File: config.mk
export PLATFORM = asap7
export DESIGN_NAME = uart_mmio_ctrl
export DESIGN_NICKNAME = d
export VERILOG_FILES = /design/src/rtl/uart_mmio_ctrl.sv
export SDC_FILE = /design/constraint.sdc
export NUM_CORES = 1
export LEC_CHECK = 0
export BUFFER_PORTS_ARGS = -buffer_cell BUFx2_ASAP7_75t_R
export CAP_MARGIN = 40
export CORE_UTILIZATION = 30
export CORNER = BC
export DETAILED_ROUTE_END_ITERATION = 16
export PLACE_DENSITY = 0.49
export SYNTH_ARGS = -nofsm -noshare
export SYNTH_HDL_FRONTEND = slang
export SYNTH_SLANG_ARGS = --single-unit
File: constraint.sdc
# times in ps, capacitances in fF
create_clock -name clk -period 310 [get_ports clk]
set_clock_uncertainty 5 [all_clocks]
set_input_delay 0 -clock clk [delete_from_list [all_inputs] [get_ports clk]]
set_output_delay 0 -clock clk [all_outputs]
set_load 2 [all_outputs]
File: src/rtl/uart_mmio_ctrl.sv
// Memory-mapped bridge between the CPU memory stage and the uart: status,
// RX/TX byte FIFOs and cycle/instruction counters in a 256-byte I/O window.
module uart_mmio_ctrl #(
  parameter logic [31:0] IO_BASE  = 32'h8000_0000,
  parameter int          RX_DEPTH = 8,
  parameter int          TX_DEPTH = 8
) (
  input  logic        clk,
  input  logic        rst_n,
  input  logic [31:0] addr,
  input  logic [31:0] wdata,
  input  logic        we,
  input  logic        re,
  output logic        io_sel,
  output logic [31:0] rdata,
  input  logic        inst_retired,
  output logic [7:0]  uart_tx_data,
  output logic        uart_tx_valid,
  input  logic        uart_tx_ready,
  input  logic [7:0]  uart_rx_data,
  input  logic        uart_rx_valid,
  output logic        uart_rx_ready
);

  localparam int RX_AW = $clog2(RX_DEPTH);
  localparam int TX_AW = $clog2(TX_DEPTH);
  localparam logic [RX_AW:0] RX_ONE = 1;
  localparam logic [TX_AW:0] TX_ONE = 1;

  localparam logic [7:0] OFF_STATUS = 8'h00;
  localparam logic [7:0] OFF_RXDATA = 8'h04;
  localparam logic [7:0] OFF_TXDATA = 8'h08;
  localparam logic [7:0] OFF_CYCLE  = 8'h10;
  localparam logic [7:0] OFF_INST   = 8'h14;
  localparam logic [7:0] OFF_CNTCLR = 8'h18;

  // Handshake: a byte moves on a uart port only in a cycle where valid and
  // ready are both high at the clock edge; valid never depends on ready.

  logic [7:0]     rx_mem_q [RX_DEPTH];
  logic [7:0]     rx_mem_d [RX_DEPTH];
  logic [RX_AW:0] rx_wptr_q, rx_wptr_d, rx_rptr_q, rx_rptr_d;
  logic [7:0]     tx_mem_q [TX_DEPTH];
  logic [7:0]     tx_mem_d [TX_DEPTH];
  logic [TX_AW:0] tx_wptr_q, tx_wptr_d, tx_rptr_q, tx_rptr_d;
  logic [31:0]    rdata_q, rdata_d;
  logic [31:0]    cycle_q, cycle_d, inst_q, inst_d;
  logic           rx_overrun_q, rx_overrun_d, tx_overflow_q, tx_overflow_d;

  logic [7:0]  off;
  logic        ld, st;
  logic        rx_empty, rx_full, tx_empty, tx_full;
  logic        rx_push, rx_pop, tx_push, tx_pop, tx_drop, cnt_clr, flag_clr;
  logic [31:0] rd_val;
  logic        unused_wdata;

  assign unused_wdata = ^wdata[31:8];

  assign io_sel = (addr[31:8] == IO_BASE[31:8]);
  assign off    = addr[7:0];
  assign ld     = re && io_sel;
  assign st     = we && io_sel;

  // Pointers carry one extra wrap bit so full and empty are distinguishable.
  assign rx_empty = (rx_wptr_q == rx_rptr_q);
  assign rx_full  = (rx_wptr_q[RX_AW] != rx_rptr_q[RX_AW]) &&
                    (rx_wptr_q[RX_AW-1:0] == rx_rptr_q[RX_AW-1:0]);
  assign tx_empty = (tx_wptr_q == tx_rptr_q);
  assign tx_full  = (tx_wptr_q[TX_AW] != tx_rptr_q[TX_AW]) &&
                    (tx_wptr_q[TX_AW-1:0] == tx_rptr_q[TX_AW-1:0]);

  assign uart_rx_ready = !rx_full;
  assign uart_tx_valid = !tx_empty;
  assign uart_tx_data  = tx_mem_q[tx_rptr_q[TX_AW-1:0]];
  assign rdata         = rdata_q;

  assign rx_push  = uart_rx_valid && !rx_full;
  assign rx_pop   = ld && (off == OFF_RXDATA) && !rx_empty;
  assign tx_pop   = !tx_empty && uart_tx_ready;
  assign tx_push  = st && (off == OFF_TXDATA) && !tx_full;
  assign tx_drop  = st && (off == OFF_TXDATA) && tx_full;
  assign cnt_clr  = st && (off == OFF_CNTCLR);
  assign flag_clr = st && (off == OFF_STATUS);

  always_comb begin
    rd_val = 32'd0;
    case (off)
      OFF_STATUS: rd_val = {28'd0, tx_overflow_q, rx_overrun_q, !rx_empty, !tx_full};
      OFF_RXDATA: if (!rx_empty) rd_val = {24'd0, rx_mem_q[rx_rptr_q[RX_AW-1:0]]};
      OFF_CYCLE:  rd_val = cycle_q;
      OFF_INST:   rd_val = inst_q;
      default:    rd_val = 32'd0;
    endcase
  end

  always_comb begin
    rx_mem_d  = rx_mem_q;
    rx_wptr_d = rx_wptr_q;
    rx_rptr_d = rx_rptr_q;
    tx_mem_d  = tx_mem_q;
    tx_wptr_d = tx_wptr_q;
    tx_rptr_d = tx_rptr_q;
    rdata_d   = rdata_q;
    cycle_d   = cycle_q + 32'd1;
    inst_d    = inst_q + {31'd0, inst_retired};

    if (rx_push) begin
      rx_mem_d[rx_wptr_q[RX_AW-1:0]] = uart_rx_data;
      rx_wptr_d = rx_wptr_q + RX_ONE;
    end
    if (rx_pop) rx_rptr_d = rx_rptr_q + RX_ONE;

    if (tx_push) begin
      tx_mem_d[tx_wptr_q[TX_AW-1:0]] = wdata[7:0];
      tx_wptr_d = tx_wptr_q + TX_ONE;
    end
    if (tx_pop) tx_rptr_d = tx_rptr_q + TX_ONE;

    if (ld) rdata_d = rd_val;

    // Counter clear takes priority over a same-cycle increment.
    if (cnt_clr) begin
      cycle_d = 32'd0;
      inst_d  = 32'd0;
    end

    // A new event in the same cycle as a clear leaves the flag set.
    rx_overrun_d  = (rx_overrun_q && !flag_clr) || (uart_rx_valid && rx_full);
    tx_overflow_d = (tx_overflow_q && !flag_clr) || tx_drop;
  end

  always_ff @(posedge clk) begin
    rx_mem_q <= rx_mem_d;
    tx_mem_q <= tx_mem_d;
  end

  always_ff @(posedge clk or negedge rst_n) begin
    if (!rst_n) begin
      rx_wptr_q     <= '0;
      rx_rptr_q     <= '0;
      tx_wptr_q     <= '0;
      tx_rptr_q     <= '0;
      rdata_q       <= 32'd0;
      cycle_q       <= 32'd0;
      inst_q        <= 32'd0;
      rx_overrun_q  <= 1'b0;
      tx_overflow_q <= 1'b0;
    end else begin
      rx_wptr_q     <= rx_wptr_d;
      rx_rptr_q     <= rx_rptr_d;
      tx_wptr_q     <= tx_wptr_d;
      tx_rptr_q     <= tx_rptr_d;
      rdata_q       <= rdata_d;
      cycle_q       <= cycle_d;
      inst_q        <= inst_d;
      rx_overrun_q  <= rx_overrun_d;
      tx_overflow_q <= tx_overflow_d;
    end
  end

endmodule

==> results of run 1 <==
## placed cells by master (no fill, tap or decap), types with 10 or more instances in the layout
master / count
BUFx2: 231
INVx1: 156
NAND2x1: 148
OA21x2: 143
DFFHQNx1: 128
DFFASRHQNx1: 114
TIEHIx1: 114
OR4x1: 94
OR3x1: 70
OA211x2: 57
AND3x1: 43
AO21x1: 40
NOR2x1: 39
XOR2x2: 33
AND2x2: 32
OAI22x1: 30
OAI21x1: 26
OR5x1: 22
OR2x2: 20
BUFx3: 18
XNOR2x2: 17
BUFx16f: 15
BUFx6f: 11
NOR3x1: 10
## metal layers
layer,part of all wire,wire [um],up-vias
M1,-,-,5081
M2,0.43,1800,7302
M7,0.0017,7,-
M4,0.056,230,89
M5,0.031,129,6
M6,0,0,6
M3,0.48,1970,521
## worst reg2reg max path, delay by kind of cell, from the launching register on
family	cells	stage delay, ps
AND/OR/NAND/NOR	4	177
flip-flops	1	51
XOR/XNOR	1	28
## kinds of logic after synthesis
family          Yosys count  synth area share
other cells               1          0.000236
xor+xnor                 50            0.0433
compound gates          302             0.179
simple gates            498             0.259
buf+inv                 267            0.0837
flops                   242             0.435
## worst min path at each step
stage                     slack (ps)          start            to  cells after the start
after floorplan                  -22          rst_n    cycle_q[0]                      0
after global placement            14  uart_tx_ready  tx_rptr_q[0]                      3
after detailed placement        -0.5          rst_n     rdata[28]                      1
after CTS                        0.4        addr[1]  rx_rptr_q[0]                      6
after global routing               4        addr[7]    inst_q[12]                      5
final                              5        addr[7]    inst_q[12]                      5
## timing repair
action | in CTS | in global routing
gates resized for setup | 1 | 0
setup endpoints to repair | 8 | 0
endpoints found under the hold margin | 254 | 1
hold buffers | 131 | 1
## cell type report
class,count,area (sq um)
Tap cell,182,5.31
Timing Repair Buffer,258,20.1
Sequential cell,242,80.5
Inverter,158,6.95
Multi-Input combinational cell,850,89.0
Clock inverter,5,0.510
Clock buffer,23,5.90
Tie cell,114,4.99
Fill cell,2937,396
## sequential cells by signal, summed over array words and instances, names as in the netlist
signal and count:
rx_wptr_q 4, tx_mem_q 64, cycle_q 32, rx_overrun_q 1, tx_rptr_q 4, rdata 32, tx_overflow_q 1, tx_wptr_q 4
inst_q 32, rx_mem_q 64, rx_rptr_q 4
## metrics by stage
stage | total power [mW] | utilization | cell area (sq um) | hold slack (ps) | worst slack (ps)
global placement | 2.36 | 0.323 | 197 | 14.5 | 39.5
CTS | 3.41 | 0.350 | 213 | 0.405 | 5.17
global route | 3.50 | 0.350 | 213 | 3.75 | 1.89
detailed placement | 2.37 | 0.324 | 197 | -0.451 | 38.5
finish | 3.39 | 0.350 | 213 | 4.64 | 14.0
floorplan | 2.29 | - | 190 | -21.9 | 64.7
## power groups by stage
stage / clock network [mW] / registers [mW] / logic [mW]
finish: 0.994 / 1.60 / 0.793
floorplan: 0 / 1.61 / 0.680
CTS: 1.01 / 1.60 / 0.795
global route: 1.05 / 1.62 / 0.836
global placement: 0 / 1.63 / 0.727
detailed placement: 0 / 1.63 / 0.734
==> metrics.md, run 1 <==
| Metric | Value |
|---|---|
| Die area | 720 sq um |
| GR Layer Usage M3 | 0.136 |
| Crit share post-route | 0.955 |
| Crit. path cell count | 6 |
| Top cell type's share of synthesized area | 0.233 |
| Clock tree buffer depth | 3 |
| Worst Hold Class | input port to flip-flop |
| Critical-path cell list | BUFx3 -> INVx1 -> OA211x2 -> OR3x1 -> OA21x2 -> BUFx2 |
| Worst-Margin Slew | 122 ps |
| Fmax | 3380 MHz |
| Vias/cell | 7.10 |
| Mapped Area | 185 sq um |
| Top Family by Delay on Critical Path | buffers and inverters |
| Worst R2R Start | cycle_q[2] |
| Wirelength, routed | 4140 um |
| Arr. time, crit path | 291 ps |
| RSZ-0062 raised after global routing | no |
| Sequential area share after synthesis | 0.435 |
| Worst-path clk slew | 16 ps |
| Clock Sinks | 242 |
| DRT iter0 DRCs | 269 |
| Pint | 2.40 mW |
| Routed WL per cell | 2.26 um |
| Total number of vias | 13000 |
| CP Buf/Inv Count | 3 |
| Pwr dens | 15900 nW/um^2 |
| Nets | 1719 |
| Post-route DRC | 0 |
| DP Wirelength | 2760 um |
| Share of layout cells above drive strength 1 | 0.367 |
| # Post-CTS Setup Buffers | 0 |
| Crit path max fanout | 45 |
| TritonCTS clock tree | built |
| DRT Pass-1 Iters | 4 |
| Largest net degree at the start of global routing | 69 |
| VDD IR-drop max | 4.92 mV |
| Layout Cells excl Fill | 1832 |
| Max-cap violations | 0 |
| Status | finished clean |
| Main flop type after synthesis | DFFHQNx1 |
| Combinational power share | 0.234 |
| Seq pwr share | 0.473 |
| Crit path to | uart_tx_data[4] |
| CP peak stage delay | 45 ps |
| All-Layer GR Usage | 0.0684 |
| Ys async rst share | 0.471 |
| Count of cell types in the netlist | 36 |
| Antenna-violating nets left | 0 |
| Switching Fraction | 0.291 |
| Chip width | 26.8 um |
| Core Area | 609 sq um |
| Syn avg cell area | 0.136 sq um |
| Startpoint Class | flip-flop |
| Crit. Startpoint | tx_rptr_q[1] |
| Slowest-stage cell, CP | DFFASRHQNx1 |
| GR Util M4 | 0.0123 |
| FF-to-FF setup slack | 34 ps |
| CP Data Required Time | 305 ps |
| Setup TNS | 0 ps |
| Slew Limit Fails | 0 |
| Final hold vios | 0 |
| Routability Congestion | 0.570 |
| Gr ovfl total | 0 |
| Vias in the first global route | 12000 |
| ANT cells | 0 |
| Row count | 91 |
| Total CTS buffers | 16 |
| Initial core utilization | 0.304 |
| Synth area leader | DFFASRHQNx1 |
| Top-count cell post-synth | INVx1 |
| FF-to-FF End | cycle_q[27] |
| Root Driver | BUFx8 |
| Setup violators final | 0 |
| Cell count after synthesis | 1360 |
| Synth top cells by count | INVx1, NAND2x1, OA21x2 |
| Global route hottest layer | M2 |
| Clock share of power | 0.293 |
| Die Y-Extent | 26.8 um |
| P&R area growth vs syn | 15.3% |
| Largest cells by area after synthesis | DFFASRHQNx1, DFFHQNx1, OA21x2 |
| P_sw | 0.985 mW |
| I/O Pins | 122 |
| Worst r2r path cells | 5 |
| Dpl cells | 1672 |
| Grt M2 use | 0.169 |
| H-tree depth | 1 |
| Max-slew headroom | 0.620 |
| Port Buffer Count | 97 |
| Minimum clock period | 296 ps |
| Leakage | 134 nW |
| CP Class | flip-flop to output pin |
| FF+latch count, synth | 242 |
| Worst Setup End Kind | output pin |
| Global-route wire length before repair | 6440 um |
| Synth warn | 1 |
| Skew-Pair Late Insertion Delay | 66 ps |
No activity file was read; power rests on OpenSTA's default activity.
==> run 2, diff against run 1 <==
--- a/config.mk
+++ b/config.mk
@@ -7,10 +7,11 @@
 export LEC_CHECK = 0
 export BUFFER_PORTS_ARGS = -buffer_cell BUFx2_ASAP7_75t_R
 export CAP_MARGIN = 40
-export CORE_UTILIZATION = 30
+export CORE_UTILIZATION = 60
 export CORNER = BC
 export DETAILED_ROUTE_END_ITERATION = 16
-export PLACE_DENSITY = 0.49
+export PLACE_DENSITY = 0.83
+export SKIP_LAST_GASP = 1
 export SYNTH_ARGS = -nofsm -noshare
 export SYNTH_HDL_FRONTEND = slang
 export SYNTH_SLANG_ARGS = --single-unit
==> metrics.md, run 2 (synthesis gave the netlist of run 1 again) <==
| Metric | Value |
|---|---|
| Status | finished clean |
| Vias in the first global route | 12300 |
| Skew-Pair Late Insertion Delay | 75 ps |
| Most common cell after layout, fill and taps aside | BUFx2 |
| Vias/cell | 7.33 |
| Routed wl M4 | 425 um |
| Post-route DRC | 0 |
| TritonCTS clock tree | built |
| Biggest regs | rx_mem_q (64), tx_mem_q (64) |
| Clock tree buffer depth | 3 |
| Crit. path cell count | 6 |
| Nets | 1751 |
| Port Buffer Count | 97 |
| Final hold vios | 0 |
| Most frequent cells in the layout | BUFx2, INVx1, NAND2x1 |
| CP peak stage delay | 46 ps |
| Clock Sinks | 242 |
| Antenna-violating nets left | 0 |
| Die Y-Extent | 19.6 um |
| Worst hold margin | 2.47 ps |
| Hold Crit Start | addr[12] |
| FF-to-FF setup slack | 23 ps |
| Max-slew headroom | 0.451 |
| Critical-path cell list | BUFx3 -> INVx2 -> OA211x2 -> AO21x1 -> OA21x2 -> BUFx2 |
| ANT cells | 0 |
| H-tree depth | 1 |
| Final Power | 3.39 mW |
| Core Area | 302 sq um |
| Wirelength, routed | 3710 um |
| Setup violators final | 0 |
| Slew Limit Fails | 0 |
| Total number of vias | 13400 |
| CP Class | flip-flop to output pin |
| Gr ovfl total | 0 |
| I/O Pins | 122 |
| DRT iter0 DRCs | 440 |
| Global-route wire length before repair | 5950 um |
| DRT Pass-1 Iters | 4 |
| Arr. time, crit path | 293 ps |
| Slowest-stage cell, CP | DFFASRHQNx1 |
| Worst Setup End Kind | output pin |
| Minimum clock period | 298 ps |
| Startpoint Class | flip-flop |
| CP Data Required Time | 305 ps |
| Setup TNS | 0 ps |
| Top Family by Delay on Critical Path | buffers and inverters |
| Worst R2R Start | tx_wptr_q[2] |
| Fmax | 3360 MHz |
| Initial core utilization | 0.612 |
| FF-to-FF End | tx_mem_q[33] |
| Share of layout cells above drive strength 1 | 0.384 |
| Crit share post-route | 0.961 |
| Routability Congestion | 0.571 |
| Chip width | 19.6 um |
| Routed WL per cell | 2.04 um |
| Hold path cells | 4 |
| WL M2 | 1280 um |
| Worst r2r path cells | 7 |
| Crit path max fanout | 38 |
| Total CTS buffers | 28 |
| All-Layer GR Usage | 0.115 |
| Hold EP | rdata[29] |
| # Post-CTS Setup Buffers | 0 |
| RSZ-0062 raised after global routing | no |
| Largest net degree at the start of global routing | 63 |
| P&R area growth vs syn | 15.3% |
| Detail Route M3 WL | 1910 um |
| Root Driver | BUFx4 |
| Worst-path clk slew | 12 ps |
| Leakage | 134 nW |
| Worst Hold Class | input port to flip-flop |
| VDD IR-drop max | 5.21 mV |
| Die area | 383 sq um |
| Worst-Margin Slew | 176 ps |
| CP Buf/Inv Count | 3 |
| Row count | 64 |
| DP Wirelength | 2440 um |
| Max-cap violations | 0 |
| Pwr dens | 15900 nW/um^2 |
run 2: worst max path at each step:
stage	start	to	slack [ps]
finish	tx_rptr_q[0]	uart_tx_data[4]	12
global route	tx_rptr_q[0]	uart_tx_data[4]	5
CTS	tx_rptr_q[1]	uart_tx_data[2]	0.9
detailed placement	cycle_q[1]	cycle_q[27]	38
global placement	cycle_q[1]	cycle_q[27]	41
floorplan	cycle_q[1]	cycle_q[13]	65
run 2: power by group:
| group | internal (mW) | leakage [nW] | switching, mW |
|---|---|---|---|
| sequential | 1.41 | 33.5 | 0.196 |
| combinational | 0.458 | 94.5 | 0.340 |
| clock | 0.568 | 6.02 | 0.422 |
run 2: metrics by stage:
stage                     utilization  instances  area, sq um  setup slack [ps]
after floorplan                     -       1473          190              64.7
after global placement          0.644       1613          195              41.1
after detailed placement        0.644       1613          195              38.1
after CTS                       0.706       1822          213             0.922
after global routing            0.706       1822          213              4.80
final                           0.706       1822          213              12.1
run 2: cell type report:
cell class	instances	area [sq um]
inverter	158	6.97
multi-input combinational	850	89.0
clock inverter	2	0.160
sequential	242	80.5
tie	114	4.99
clock buffer	50	7.07
fill	1446	88.9
tap	128	3.73
timing repair buffer	278	20.9
run 2: worst register-to-register path, delay by kind of cell, from the launching register on:
kind,cells,stage delay (ps)
compound gates,1,28
xor+xnor,1,30
buf+inv,2,43
flops,1,60
simple gates,3,118
run 2: timing repair:
action | CTS | global route
resized for setup | 1 | 1
pin swaps | 0 | 0
endpoints found under the hold margin | 230 | 0
hold buffers | 157 | 0
endpoints found under the setup margin | 8 | 7
run 2: routing by layer:
layer,part of all wire,global-route usage,vias to the layer above
M7,0,0,-
M6,0,0,0
M5,0.025,0.0211,0
M4,0.11,0.0236,109
M3,0.51,0.245,842
M2,0.35,0.270,7254
M1,-,-,5157
==> run 3, diff against run 2 <==
--- a/config.mk
+++ b/config.mk
@@ -5,11 +5,11 @@
 export SDC_FILE = /design/constraint.sdc
 export NUM_CORES = 1
 export LEC_CHECK = 0
-export BUFFER_PORTS_ARGS = -buffer_cell BUFx2_ASAP7_75t_R
 export CAP_MARGIN = 40
-export CORE_UTILIZATION = 60
+export CORE_UTILIZATION = 64
 export CORNER = BC
 export DETAILED_ROUTE_END_ITERATION = 16
+export DONT_BUFFER_PORTS = 1
 export PLACE_DENSITY = 0.83
 export SKIP_LAST_GASP = 1
 export SYNTH_ARGS = -nofsm -noshare
==> metrics.md, run 3 (synthesis gave the netlist of run 1 again) <==
| Metric | Value |
|---|---|
| Status | finished clean |
| Finished Cell Area | 212 sq um |
| Global-route wire length before repair | 6170 um |
| CP peak stage delay | 45 ps |
| DRT iter0 DRCs | 288 |
| Slowest-stage cell, CP | DFFASRHQNx1 |
| Skew-Pair Late Insertion Delay | 75 ps |
| Routed WL per cell | 2.13 um |
| Max-cap violations | 0 |
| Fmax | 3440 MHz |
| Slew Limit Fails | 0 |
| Row count | 62 |
| Routability Congestion | 0.553 |
| P&R area growth vs syn | 14.8% |
| Arr. time, crit path | 285 ps |
| Die Y-Extent | 19.0 um |
| Biggest regs | rx_mem_q (64), tx_mem_q (64) |
| Die area | 361 sq um |
| Core Area | 284 sq um |
| Crit share post-route | 0.937 |
| Placed cell area | 187 sq um |
| Dpl cells | 1509 |
| Top Family by Delay on Critical Path | buffers and inverters |
| Setup violators final | 0 |
| Port Buffer Count | 0 |
| Critical-path cell list | BUFx3 -> INVx1 -> OA211x2 -> OR3x1 -> OA21x2 |
| DRT Pass-1 Iters | 6 |
| Wirelength, routed | 3860 um |
| Final hold vios | 0 |
| RSZ-0062 raised after global routing | no |
| Post-layout util | 0.748 |
| Clock tree buffer depth | 3 |
| Most common cell after layout, fill and taps aside | BUFx2 |
| Worst Hold Class | input port to flip-flop |
| I/O Pins | 122 |
| Total number of vias | 13600 |
| CP Buf/Inv Count | 2 |
| # Post-CTS Setup Buffers | 0 |
| ANT cells | 0 |
| Startpoint Class | flip-flop |
| CP Data Required Time | 305 ps |
| Layout Cells excl Fill | 1807 |
| Root Driver | BUFx4 |
| DP Worst Slack | 37.4 ps |
| Crit path max fanout | 45 |
| Max-slew headroom | 0.418 |
| Fin worst setup slack | 19.6 ps |
| Vias/cell | 7.54 |
| Largest net degree at the start of global routing | 100 |
| Nets | 1741 |
| Leakage | 133 nW |
| TritonCTS clock tree | built |
| Worst-path clk slew | 13 ps |
| Chip width | 19.0 um |
| Pwr dens | 15900 nW/um^2 |
| DP Wirelength | 2320 um |
| Share of layout cells above drive strength 1 | 0.380 |
| Worst Setup End Kind | output pin |
| H-tree depth | 1 |
| Worst hold margin | 3.64 ps |
| WL M2 | 1240 um |
| Final Power | 3.38 mW |
| Pint | 2.42 mW |
| Most frequent cells in the layout | BUFx2, INVx1, NAND2x1 |
| Vias in the first global route | 12700 |
| Gr ovfl total | 0 |
| Post-route DRC | 0 |
| Clock Sinks | 242 |
| All-Layer GR Usage | 0.127 |
| Combinational power share | 0.249 |
| VDD IR-drop max | 10.2 mV |
| Routed wl M4 | 419 um |
| Setup TNS | 0 ps |
| Total CTS buffers | 27 |
| CP Class | flip-flop to output pin |
| Antenna-violating nets left | 0 |
| P_sw | 0.965 mW |
| Minimum clock period | 290 ps |
| Detail Route M3 WL | 2050 um |
| Initial core utilization | 0.652 |
| Worst-Margin Slew | 186 ps |
| Clock share of power | 0.276 |
| Switching Fraction | 0.285 |
| Seq pwr share | 0.475 |
run 3: cell count changes in the layout (fill, tap and decap cells not counted), sizes merged:
cell | before | now
BUF | 328 | 318
INV | 160 | 159
run 3: worst paths after layout:
| check | start | endpoint | cells past startpoint | slack (ps) |
|---|---|---|---|---|
| max in group asynchronous | rst_n | tx_wptr_q[0] | 8 | 237 |
| min reg2reg | rx_mem_q[62] | rx_mem_q[62] | 1 | 33 |
| min | uart_rx_data[7] | rx_mem_q[39] | 7 | 4 |
| max | tx_rptr_q[1] | uart_tx_data[1] | 5 | 20 |
| min in group asynchronous | rst_n | cycle_q[23] | 7 | 6 |
| max reg2reg | cycle_q[1] | cycle_q[27] | 5 | 29 |
run 3: layer usage:
metal,track usage,share of wire
M2,0.277,0.32
M3,0.284,0.53
M4,0.0256,0.11
M5,0.0308,0.037
M6,0,0
M7,0,0
run 3: power groups by stage:
stage / Sequential [mW] / Clock (mW) / Combinational [mW]
final: 1.61 / 0.934 / 0.841
after global routing: 1.62 / 0.975 / 0.878
after CTS: 1.60 / 0.933 / 0.828
after detailed placement: 1.63 / 0 / 0.685
after global placement: 1.63 / 0 / 0.675
after floorplan: 1.61 / 0 / 0.680
run 3: what timing repair did:
item	in CTS	in global routing
setup endpoints to repair	2	0
hold endpoints to repair	304	0
hold buffers	248	0
run 3: area by class of cell:
type | instances | area [sq um]
Multi-Input combinational cell | 850 | 89.0
Tie cell | 114 | 4.99
Sequential cell | 242 | 80.5
Fill cell | 1274 | 71.4
Tap cell | 124 | 3.62
Clock buffer | 49 | 6.62
Timing Repair Buffer | 269 | 20.6
Clock inverter | 1 | 0.0729
Inverter | 158 | 6.95
run 3: tightest hold or removal path: stages:
cell	delay, ps
BUFx2	10
BUFx2	12
BUFx2	12
BUFx2	12
BUFx2	12
BUFx2	18
OA21x2	18
